$ cat config.mk
export PLATFORM = ihp-sg13g2
export DESIGN_NAME = pipe_ctrl_flat
export DESIGN_NICKNAME = d
export VERILOG_FILES = /design/src/rtl/pipe_ctrl_pkg.sv /design/src/rtl/pipe_ctrl_if.sv /design/src/rtl/dff_rs_ld.sv /design/src/rtl/pipe_ctrl_perf_cnt.sv /design/src/rtl/pipe_ctrl.sv /design/src/flat_wrapper.sv
export SDC_FILE = /design/constraint.sdc
export NUM_CORES = 1
export LEC_CHECK = 0
export BUFFER_PORTS_ARGS = -buffer_cell sg13g2_buf_4
export CORE_ASPECT_RATIO = 1.4
export CORE_MARGIN = 17
export CORE_UTILIZATION = 50
export CTS_CLUSTER_DIAMETER = 40
export DETAILED_ROUTE_END_ITERATION = 8
export GPL_ROUTABILITY_DRIVEN = 0
export HOLD_SLACK_MARGIN = 0.1
export PLACE_DENSITY = 0.84
export REMOVE_ABC_BUFFERS = 1
export SLEW_MARGIN = 25
export SYNTH_ARGS = -nofsm -noshare
export SYNTH_HDL_FRONTEND = slang
export SYNTH_HIERARCHICAL = 1
export SYNTH_SLANG_ARGS = --single-unit
$ cat constraint.sdc
create_clock -name clk -period 1.45 [get_ports clk]
set_clock_uncertainty 0.2 [all_clocks]
set_input_delay 0.145 -clock clk [delete_from_list [all_inputs] [get_ports clk]]
set_output_delay 0.145 -clock clk [all_outputs]
set_load 0.01 [all_outputs]
$ cat src/rtl/pipe_ctrl_pkg.sv
// ============================================================
// pipe_ctrl_pkg : shared constants and state encoding for pipe_ctrl
// Rev 1.0
// ============================================================
`default_nettype none

package pipe_ctrl_pkg;

    localparam int unsigned RV32_ADDR_WIDTH    = 32;
    localparam logic [RV32_ADDR_WIDTH-1:0] RST_INST_ADDR = 32'h0000_0080;
    localparam int unsigned MD_TIMEOUT_DEFAULT = 64;
    localparam int unsigned MD_CNT_WIDTH       = 8;

    localparam logic [1:0] PIPE_ST_IDLE    = 2'd0;
    localparam logic [1:0] PIPE_ST_FLUSH   = 2'd1;
    localparam logic [1:0] PIPE_ST_MD_WAIT = 2'd2;

    typedef enum logic [1:0] {
        ST_IDLE    = PIPE_ST_IDLE,
        ST_FLUSH   = PIPE_ST_FLUSH,
        ST_MD_WAIT = PIPE_ST_MD_WAIT
    } pipe_state_e;

endpackage

`default_nettype wire

$ cat src/rtl/pipe_ctrl_if.sv
// ============================================================
// pipe_ctrl_if : EX-stage events in, stage-wide stall/flush/redirect out
// Rev 1.0
// ============================================================
`default_nettype none

interface pipe_ctrl_if;
    import pipe_ctrl_pkg::*;

    logic                       jump_en_i;
    logic [RV32_ADDR_WIDTH-1:0] jump_addr_i;
    logic                       muldiv_start_i;
    logic                       muldiv_done_i;
    logic                       ext_hold_i;
    logic                       pipeline_stall_o;
    logic                       pipeline_flush_o;
    logic                       pc_redirect_o;
    logic [RV32_ADDR_WIDTH-1:0] pc_redirect_addr_o;
    logic                       md_timeout_o;

    modport master (
        input  jump_en_i, jump_addr_i, muldiv_start_i, muldiv_done_i, ext_hold_i,
        output pipeline_stall_o, pipeline_flush_o, pc_redirect_o,
               pc_redirect_addr_o, md_timeout_o
    );

    modport slave (
        output jump_en_i, jump_addr_i, muldiv_start_i, muldiv_done_i, ext_hold_i,
        input  pipeline_stall_o, pipeline_flush_o, pc_redirect_o,
               pc_redirect_addr_o, md_timeout_o
    );

endinterface

`default_nettype wire

$ cat src/rtl/dff_rs_ld.sv
// ============================================================
// dff_rs_ld : loadable register with asynchronous active-low reset value
// Rev 1.0
// ============================================================
`default_nettype none

module dff_rs_ld #(
    parameter int unsigned      WIDTH   = 32,
    parameter logic [WIDTH-1:0] RST_VAL = '0
) (
    input  wire logic             clk,
    input  wire logic             rst_n,
    input  wire logic             ld_i,
    input  wire logic [WIDTH-1:0] d_i,
    output logic      [WIDTH-1:0] q_o
);

    logic [WIDTH-1:0] data_q;

    always_ff @(posedge clk or negedge rst_n) begin
        if (!rst_n) begin
            data_q <= RST_VAL;
        end else if (ld_i) begin
            data_q <= d_i;
        end
    end

    assign q_o = data_q;

endmodule

`default_nettype wire

$ cat src/rtl/pipe_ctrl_perf_cnt.sv
// ============================================================
// pipe_perf_cnt : 32-bit wrapping event counter with increment enable
// Rev 1.0
// ============================================================
`default_nettype none

module pipe_perf_cnt (
    input  wire logic        clk,
    input  wire logic        rst_n,
    input  wire logic        inc_i,
    input  wire logic        load_i,
    input  wire logic [31:0] load_val_i,
    output logic      [31:0] cnt_o
);

    logic [31:0] cnt_q;

    always_ff @(posedge clk or negedge rst_n) begin
        if (!rst_n) begin
            cnt_q <= 32'd0;
        end else if (load_i) begin
            cnt_q <= load_val_i;
        end else if (inc_i) begin
            cnt_q <= cnt_q + 32'd1;
        end
    end

    assign cnt_o = cnt_q;

endmodule

`default_nettype wire

$ cat src/rtl/pipe_ctrl.sv
// ============================================================
// pipe_ctrl : pipeline stall/flush/redirect controller
// Optional: PIPE_CTRL_PERF_CNT_EN adds stall/flush performance counters
// Rev 1.0
// ============================================================
`default_nettype none

module pipe_ctrl
    import pipe_ctrl_pkg::*;
#(
    parameter int unsigned MD_TIMEOUT = MD_TIMEOUT_DEFAULT
) (
    input  wire logic   clk,
    input  wire logic   rst_n,
    pipe_ctrl_if.master ctrl
`ifdef PIPE_CTRL_PERF_CNT_EN
    ,
    output logic [31:0] stall_cnt_o,
    output logic [31:0] flush_cnt_o
`endif
);

    localparam logic [MD_CNT_WIDTH-1:0] MD_LAST = MD_CNT_WIDTH'(MD_TIMEOUT - 1);

    pipe_state_e             state_q;
    logic                    flush_q;
    logic                    redirect_q;
    logic                    md_timeout_q;
    logic [MD_CNT_WIDTH-1:0] md_cnt_q;

    logic jump_take;
    logic md_take;
    logic stall;

    assign jump_take = (state_q == ST_IDLE) && ctrl.jump_en_i && !ctrl.ext_hold_i;
    assign md_take   = (state_q == ST_IDLE) && ctrl.muldiv_start_i && !ctrl.jump_en_i
                       && !ctrl.ext_hold_i;

    // The cycle that hits MD_LAST still stalls; the abort shows up as the pulse next cycle.
    assign stall = ctrl.ext_hold_i
                 | ((state_q == ST_IDLE)    && ctrl.muldiv_start_i && !ctrl.jump_en_i)
                 | ((state_q == ST_MD_WAIT) && !ctrl.muldiv_done_i);

    always_ff @(posedge clk or negedge rst_n) begin
        if (!rst_n) begin
            state_q      <= ST_IDLE;
            flush_q      <= 1'b0;
            redirect_q   <= 1'b0;
            md_timeout_q <= 1'b0;
            md_cnt_q     <= '0;
        end else begin
            md_timeout_q <= 1'b0;
            case (state_q)
                ST_IDLE: begin
                    if (jump_take) begin
                        state_q    <= ST_FLUSH;
                        flush_q    <= 1'b1;
                        redirect_q <= 1'b1;
                    end else if (md_take) begin
                        state_q  <= ST_MD_WAIT;
                        md_cnt_q <= '0;
                    end
                end
                ST_FLUSH: begin
                    if (!ctrl.ext_hold_i) begin
                        state_q    <= ST_IDLE;
                        flush_q    <= 1'b0;
                        redirect_q <= 1'b0;
                    end
                end
                ST_MD_WAIT: begin
                    md_cnt_q <= md_cnt_q + MD_CNT_WIDTH'(1);
                    if (ctrl.muldiv_done_i) begin
                        state_q <= ST_IDLE;
                    end else if (md_cnt_q == MD_LAST) begin
                        state_q      <= ST_IDLE;
                        md_timeout_q <= 1'b1;
                    end
                end
                default: begin
                    state_q    <= ST_IDLE;
                    flush_q    <= 1'b0;
                    redirect_q <= 1'b0;
                end
            endcase
        end
    end

    dff_rs_ld #(
        .WIDTH   (RV32_ADDR_WIDTH),
        .RST_VAL (RST_INST_ADDR)
    ) u_redirect_addr (
        .clk   (clk),
        .rst_n (rst_n),
        .ld_i  (jump_take),
        .d_i   (ctrl.jump_addr_i),
        .q_o   (ctrl.pc_redirect_addr_o)
    );

    assign ctrl.pipeline_stall_o = stall;
    assign ctrl.pipeline_flush_o = flush_q;
    assign ctrl.pc_redirect_o    = redirect_q;
    assign ctrl.md_timeout_o     = md_timeout_q;

`ifdef PIPE_CTRL_PERF_CNT_EN
    pipe_perf_cnt u_stall_cnt (
        .clk        (clk),
        .rst_n      (rst_n),
        .inc_i      (stall),
        .load_i     (1'b0),
        .load_val_i (32'd0),
        .cnt_o      (stall_cnt_o)
    );

    pipe_perf_cnt u_flush_cnt (
        .clk        (clk),
        .rst_n      (rst_n),
        .inc_i      (jump_take),
        .load_i     (1'b0),
        .load_val_i (32'd0),
        .cnt_o      (flush_cnt_o)
    );
`endif

endmodule

`default_nettype wire
$ cat src/flat_wrapper.sv
// flat-port wrapper written by rule: the top's interface ports become plain ports
module pipe_ctrl_flat import pipe_ctrl_pkg::*;
#(
    parameter int unsigned MD_TIMEOUT = MD_TIMEOUT_DEFAULT
)
  (clk, rst_n, ctrl_jump_en_i, ctrl_jump_addr_i, ctrl_muldiv_start_i, ctrl_muldiv_done_i, ctrl_ext_hold_i, ctrl_pipeline_stall_o, ctrl_pipeline_flush_o, ctrl_pc_redirect_o, ctrl_pc_redirect_addr_o, ctrl_md_timeout_o);
  pipe_ctrl_if ctrl_i ();
  input  wire logic clk;
  input  wire logic rst_n;
  input wire logic [$bits(ctrl_i.jump_en_i)-1:0] ctrl_jump_en_i;
  input wire logic [$bits(ctrl_i.jump_addr_i)-1:0] ctrl_jump_addr_i;
  input wire logic [$bits(ctrl_i.muldiv_start_i)-1:0] ctrl_muldiv_start_i;
  input wire logic [$bits(ctrl_i.muldiv_done_i)-1:0] ctrl_muldiv_done_i;
  input wire logic [$bits(ctrl_i.ext_hold_i)-1:0] ctrl_ext_hold_i;
  output wire logic [$bits(ctrl_i.pipeline_stall_o)-1:0] ctrl_pipeline_stall_o;
  output wire logic [$bits(ctrl_i.pipeline_flush_o)-1:0] ctrl_pipeline_flush_o;
  output wire logic [$bits(ctrl_i.pc_redirect_o)-1:0] ctrl_pc_redirect_o;
  output wire logic [$bits(ctrl_i.pc_redirect_addr_o)-1:0] ctrl_pc_redirect_addr_o;
  output wire logic [$bits(ctrl_i.md_timeout_o)-1:0] ctrl_md_timeout_o;
  assign ctrl_i.jump_en_i = ctrl_jump_en_i;
  assign ctrl_i.jump_addr_i = ctrl_jump_addr_i;
  assign ctrl_i.muldiv_start_i = ctrl_muldiv_start_i;
  assign ctrl_i.muldiv_done_i = ctrl_muldiv_done_i;
  assign ctrl_i.ext_hold_i = ctrl_ext_hold_i;
  assign ctrl_pipeline_stall_o = ctrl_i.pipeline_stall_o;
  assign ctrl_pipeline_flush_o = ctrl_i.pipeline_flush_o;
  assign ctrl_pc_redirect_o = ctrl_i.pc_redirect_o;
  assign ctrl_pc_redirect_addr_o = ctrl_i.pc_redirect_addr_o;
  assign ctrl_md_timeout_o = ctrl_i.md_timeout_o;
  pipe_ctrl #(.MD_TIMEOUT(MD_TIMEOUT)) u_core (.clk(clk), .rst_n(rst_n), .ctrl(ctrl_i));
endmodule
==> summary.md, run 1 <==
| Metric | Value |
|---|---|
| Flop-to-flop setup slack | 150 ps |
| Initial DRT Pass Iterations | 4 |
| Max-fanout violation count | 0 |
| Worst hold start | u_core/md_cnt_q[5]$_DFFE_PN0P_ |
| DRT antenna net count | 0 |
| Reg-to-Reg Start | u_core/state_q[1]$_DFFE_PN0P_ |
| Detailed placement HPWL | 5.60 mm |
| Slew Viols, Final | 0 |
| Min Tclk post-route | between 1000 and 1500 ps |
| Worst-margin pin slew | about 240 ps |
| Final Hold Viols | 0 |
| Register area | 0.00216 mm² |
| Die H | 132 µm |
| Nets@finish | roughly 310 |
| Metal4 wire length | 175 µm |
| Max H-tree Level | 3 |
| Worst hold margin | 118 ps |
| Ports | 74 |
| Port bufs | 73 |
| Syn avg cell area | 25.5 µm² |
| Core Box Area | 0.00658 mm² |
| Maximum buffer depth of the clock tree | 2 |
| Fraction of layout instances using a drive strength above 1 | a little over a third |
| Ant diodes | 0 |
| Multiplexer share of the synthesized area | 16.4% |
| Remaining Overflow, GRT | 0 |
| Largest family of logic cells by synthesized area | multiplexers |
| RR Endpoint | u_core/md_cnt_q[3]$_DFFE_PN0P_ |
| Status | finished, final reports clean |
| Total power | roughly 0.0034 W |
| Slew HR | 90.3% |
| Drt drc | 0 |
| Critical setup path kind | in -> reg |
| Area of the mapped netlist | 0.00346 mm² |
| N_taps | 0 |
| Maximum vdd drop | 5910 µV |
| First-pass GRT wire length | 12.7 mm |
| Pwr dens | approximately 650 mW/mm² |
| Initial Utilization | a little over half |
| Worst EP required | 1340 ps |
| DRT Wirelength | 8.24 mm |
| Die ar. | 0.0138 mm² |
| Skew-Pair Late Insertion Delay | 220 ps |
| Post-synthesis share of cell area spent on xor and xnor gates | 0.419% |
| P_leak | 145 nW |
| Final setup vio count | 0 |
| RSZ-0062 raised after global routing | no |
| Die X | 104 µm |
| CTS tree | built |
| Std-Cell Rows | 25 |
| CP max FO | 6 |
| Largest net degree at the start of global routing | 9 |
| Metal2 wire length | 4.60 mm |
| Hold Crit Depth | 1 |
| Synth warnings | 5 |
| CP Capture Type | flop |
| Util after Layout | 80.1% |
| Root Driver | buf_4 |
| Compound-Gate Fraction of Synth Area | 6.18% |
| Worst Path Arrival | 1290 ps |
| Simple-Gate Fraction of Synth Area | 8.33% |
| Multi-input logic area | 0.00110 mm² |
| Area Growth Syn to Fin | 52.1% |
| CTS Buf Count | 9 |
| DR WL/cell | 30.3 µm |
| CP startpoint | ctrl_ext_hold_i |
| Yosys cell types | 25 |
| CP startpoint kind | input pin |
| Mapped Cells | 136 |
| Fillers | 203 |
| DRT iter0 DRCs | around 120 |
| Clk slew on worst S/H paths | 50 ps |
| DR vias/cell | 5.75 |
| Initial antenna violation count | 0 |
| Min-delay worst type | reg -> reg |
| GR Util All Layers | under 10% |
| Vias in the first global route | approximately 1700 |
| Hold Path Sink | u_core/md_cnt_q[5]$_DFFE_PN0P_ |
| Clock Sinks | 44 |
| Reg2reg path depth | 4 |
| Vias after detailed routing | 1564 |
| Max-Cap Viols | 0 |
| Synthesis-stage register bit count | 44 |
| Metal3 routed WL | 3.47 mm |
| Sequential share of the synthesized area | 62.2% |
| Maximum operating frequency | 714 MHz |
| Period utilization | 96.5% |
==> timing repair <==
action / in CTS / in global routing
hold endpoints to repair: 50 / 0
hold buffers: 39 / 0
setup buffers: 0 / 3
setup endpoints to repair: 0 / 24
resized for setup: 0 / 4
==> cell usage in the layout (no fill, tap or decap) <==
| master | n |
|---|---|
| nor2b_1 | 1 |
| nand3_1 | 4 |
| dlygate4sd3_1 | 39 |
| o21ai_1 | 10 |
| dfrbpq_1 | 44 |
| mux2_2 | 3 |
| buf_1 | 11 |
| nand3b_1 | 2 |
| inv_1 | 6 |
| nand4_1 | 1 |
| nor4_2 | 1 |
| or2_1 | 1 |
| nand2b_1 | 5 |
| buf_2 | 4 |
| and4_2 | 1 |
| a21oi_1 | 5 |
| nor2b_2 | 2 |
| a21oi_2 | 1 |
| mux2_1 | 28 |
| xnor2_1 | 1 |
| and2_1 | 1 |
| nor3_1 | 4 |
| buf_4 | 83 |
| nor2_1 | 4 |
| buf_8 | 1 |
| a21o_1 | 5 |
| nand2_1 | 4 |
==> through the flow <==
stage / cell area [µm²] / std cells / setup WS, ps / TNS (ps)
6_report: 5270 / 272 / 50.1 / 0
5_1_grt: 5270 / 272 / 14.7 / 0
4_1_cts: 5230 / 269 / 21.3 / 0
3_5_place_dp: 4440 / 217 / 142 / 0
3_3_place_gp: 4440 / 217 / 158 / 0
2_1_floorplan: 3250 / 130 / -1610 / -49570
==> area by class of cell <==
type	instances	share of cell area, %
Sequential cell	44	40.9
Timing Repair Buffer	129	35.1
Multi-Input combinational cell	84	20.9
Clock buffer	9	2.48
Clock inverter	4	0.413
Inverter	2	0.207
==> cell usage after synthesis <==
cell type  count  area [µm²]
buf_8          1        23.6
and2_1         1        9.07
buf_1          1        7.26
o21ai_1       10        90.7
nand2_1        4        29.0
a21oi_2        1        14.5
mux2_2         3        59.9
nor2_1         4        29.0
nor4_1         1        10.9
a21o_1         5        63.5
nor2b_1        2        18.1
nand3_1        4        36.3
and4_2         1        16.3
nand3b_1       2        25.4
or2_1          1        9.07
buf_16         4         181
nand4_1        1        10.9
inv_1          2        10.9
a21oi_1        5        45.4
dfrbpq_1      44        2160
nor2b_2        1        12.7
nor3_1         4        36.3
mux2_1        28         508
nand2b_1       5        45.4
xnor2_1        1        14.5
==> flip-flops by register name (all words and copies together), names as in the netlist <==
register,cells
u_core/ctrl.md_timeout_o,1
u_core/ctrl.pc_redirect_o,1
u_core/md_cnt_q,8
u_core/state_q,2
u_core/u_redirect_addr/q_o,32
==> where the power goes <==
| group | total, W | switching, W | internal [W] |
|---|---|---|---|
| combinational | 0.000793 | 0.000277 | 0.000517 |
| sequential | 0.00213 | 0.000139 | 0.00199 |
| clock | 0.000515 | 0.000278 | 0.000237 |
==> critical path: stages <==
cell           delay (ps)
dlygate4sd3_1         360
buf_4                  90
nor2_1                130
nand2_1                90
dlygate4sd3_1         400
a21oi_1                70
==> routing by layer <==
| layer | share of wire (%) | vias up | track usage, % |
|---|---|---|---|
| Metal1 | - | 785 | - |
| Metal5 | 0 | - | 0 |
| Metal4 | 2.1 | 0 | 0.243 |
| Metal3 | 42 | 38 | 12.1 |
| Metal2 | 56 | 741 | 23.5 |
==> kinds of logic (layout without fill, tap and decap cells) <==
family,count (synthesis),count (layout)
buf+inv,8,144
mux,31,31
simple gates,31,31
xor+xnor,1,1
flops,44,44
compound gates,21,21
==> worst max path at each step <==
stage | to | slack [ps]
after global routing | u_core/state_q[0]$_DFFE_PN0P_ | 10
after floorplan | u_core/u_redirect_addr/q_o[0]$_DFFE_PN0P_ | -1610
after detailed placement | u_core/u_redirect_addr/q_o[0]$_DFFE_PN0P_ | 140
after CTS | ctrl_pipeline_stall_o | 20
after global placement | u_core/u_redirect_addr/q_o[0]$_DFFE_PN0P_ | 160
final | u_core/state_q[0]$_DFFE_PN0P_ | 50
(Power assumes the default switching activity.)
==> run 2: changes to the inputs <==
--- a/config.mk
+++ b/config.mk
@@ -15,7 +15,7 @@
 export HOLD_SLACK_MARGIN = 0.1
 export PLACE_DENSITY = 0.84
 export REMOVE_ABC_BUFFERS = 1
-export SLEW_MARGIN = 25
+export SETUP_SLACK_MARGIN = 0.1
 export SYNTH_ARGS = -nofsm -noshare
 export SYNTH_HDL_FRONTEND = slang
 export SYNTH_HIERARCHICAL = 1
==> summary.md, run 2 (synthesis results as in run 1) <==
| Metric | Value |
|---|---|
| Reg-to-Reg Start | u_core/state_q[0]$_DFFE_PN0P_ |
| Worst-path cell chain | buf_4 -> dlygate4sd3_1 -> nor2_2 -> nand2_1 -> dlygate4sd3_1 -> a21oi_1 |
| DRT Wirelength | 8.31 mm (+0.74%) |
| Largest net degree at the start of global routing | 9 (unchanged) |
| Worst hold margin | 119 ps (+0.433 ps) |
| Detailed placement HPWL | 5.60 mm (unchanged) |
| Non-Filler Instances | 272 (unchanged) |
| CTS Buf Count | 9 (unchanged) |
| Remaining Overflow, GRT | 0 (unchanged) |
| CP dominant cell by count | dlygate4sd3_1 |
| Vias in the first global route | 1678 (+0.42%) |
| Vias after detailed routing | 1560 (-0.26%) |
| Drt drc | 0 (unchanged) |
| Core Box Area | 0.00658 mm² (unchanged) |
| CP max FO | 6 (unchanged) |
| Die X | 104 µm (unchanged) |
| Ant diodes | 0 (unchanged) |
| Fraction of layout instances using a drive strength above 1 | 35.7% (+0.37 points) |
| Maximum operating frequency | 735 MHz (+2.9%) |
| Die ar. | 0.0138 mm² (unchanged) |
| Max H-tree Level | 3 (unchanged) |
| Most frequent cells in the layout | buf_4 (83), dfrbpq_1 (44), dlygate4sd3_1 (40) |
| Setup ws final | 89.9 ps (+39.8 ps) |
| Period utilization | 93.8% (-2.7 points) |
| DRT antenna net count | 0 (unchanged) |
| Critical path buffers and inverters | 3 (unchanged) |
| Slew Viols, Final | 0 (unchanged) |
| Initial DRT Pass Iterations | 4 (unchanged) |
| GR Util All Layers | 8.65% (+0.060 points) |
| Clock Sinks | 44 (unchanged) |
| Std-Cell Rows | 25 (unchanged) |
| CP startpoint | ctrl_ext_hold_i |
| Nets@finish | 308 (unchanged) |
| Root Driver | buf_4 |
| DR vias/cell | 5.74 (-0.26%) |
| Max-Cap Viols | 0 (unchanged) |
| Placed insts | 217 (unchanged) |
| Ports | 74 (unchanged) |
| Min Tclk post-route | 1360 ps (-39.8 ps) |
| Multi-input logic area | 0.00110 mm² (unchanged) |
| Maximum buffer depth of the clock tree | 2 (unchanged) |
| Fillers | 203 (unchanged) |
| Worst hold start | u_core/md_cnt_q[5]$_DFFE_PN0P_ |
| RSZ-0062 raised after global routing | yes |
| Final Hold Viols | 0 (unchanged) |
| N_taps | 0 (unchanged) |
| Maximum vdd drop | 5460 µV (-7.7%) |
| Setup_tns | 0 ps (unchanged) |
| First-pass GRT wire length | 12.8 mm (+0.74%) |
| Post-Place Worst Slack | 142 ps (unchanged) |
| Max FFs per register | 32 (unchanged) |
| Clk slew on worst S/H paths | 50 ps (about the same) |
| Port bufs | 73 (unchanged) |
| Area Growth Syn to Fin | 52.4% |
| Initial antenna violation count | 0 (unchanged) |
| Worst-margin pin slew | 242 ps (unchanged) |
| Initial Utilization | 52.7% (unchanged) |
| Commonest non-fill, non-tap cell in the layout | buf_4 |
| Max-fanout violation count | 0 (unchanged) |
| Min-delay worst type | reg -> reg |
| CP Capture Type | flop |
| Util after Layout | 80.3% (+0.17 points) |
| Crit-path leading delay family | buffers and inverters |
| Final setup vio count | 0 (unchanged) |
| P_leak | 145 nW (about the same) |
| CP startpoint kind | input pin |
| CTS tree | built |
| Pwr dens | 652 mW/mm² (-0.20%) |
| Register area | 0.00216 mm² (unchanged) |
| Skew-Pair Late Insertion Delay | 220 ps (about the same) |
| CP peak stage delay | 410 ps (about the same) |
| Die H | 132 µm (unchanged) |
| Status | finished, final reports clean |
| Critical setup path kind | in -> reg |
| Slew HR | 90.3% (unchanged) |
| DRT iter0 DRCs | 131 (+12%) |
| Critical path's slowest cell | dlygate4sd3_1 |
| Worst EP required | 1340 ps (about the same) |
| Worst Path Arrival | 1250 ps (-40 ps) |
| DR WL/cell | 30.5 µm (+0.74%) |
==> run 2: power breakdown <==
group | total [W] | switching (W) | internal (W)
Clock | 0.000514 | 0.000278 | 0.000237
Combinational | 0.000794 | 0.000277 | 0.000517
Sequential | 0.00213 | 0.000140 | 0.00199
==> run 2: layer usage <==
metal   routed length [µm]  GRT usage [%]
Metal5                   0              0
Metal4                 181          0.243
Metal3                3470           12.1
Metal2                4660           23.7
==> run 2: what timing repair did <==
action / in CTS / in global routing
endpoints found under the setup margin: 0 / 27
hold endpoints to repair: 50 / 0
resized for setup: 0 / 5
hold buffers: 40 / 0
setup buffers: 0 / 2
==> run 2: layout make-up <==
cell class | instances | share of cell area [%]
clock buffer | 9 | 2.47
clock inverter | 4 | 0.412
inverter | 2 | 0.206
multi-input combinational | 84 | 20.8
sequential | 44 | 40.8
timing repair buffer | 129 | 35.3
==> run 2: metrics by stage <==
step / cell area (µm²) / total power (W)
after floorplan: 3250 / 0.00239
after global placement: 4440 / 0.00281
after detailed placement: 4440 / 0.00284
after CTS: 5250 / 0.00341
after global routing: 5280 / 0.00357
final: 5280 / 0.00344
==> run 2: worst paths after layout <==
check | to | slack, ps | cells after the start
worst max-delay path | u_core/state_q[0]$_DFFE_PN0P_ | 90 | 6
worst min-delay path | u_core/md_cnt_q[5]$_DFFE_PN0P_ | 120 | 1
worst max register to register | u_core/u_redirect_addr/q_o[27]$_DFFE_PN0P_ | 190 | 5
worst min register to register | u_core/md_cnt_q[5]$_DFFE_PN0P_ | 120 | 1
max in group asynchronous | u_core/u_redirect_addr/q_o[12]$_DFFE_PN0P_ | 360 | 4
min in group asynchronous | u_core/u_redirect_addr/q_o[7]$_DFFE_PN1P_ | 420 | 3
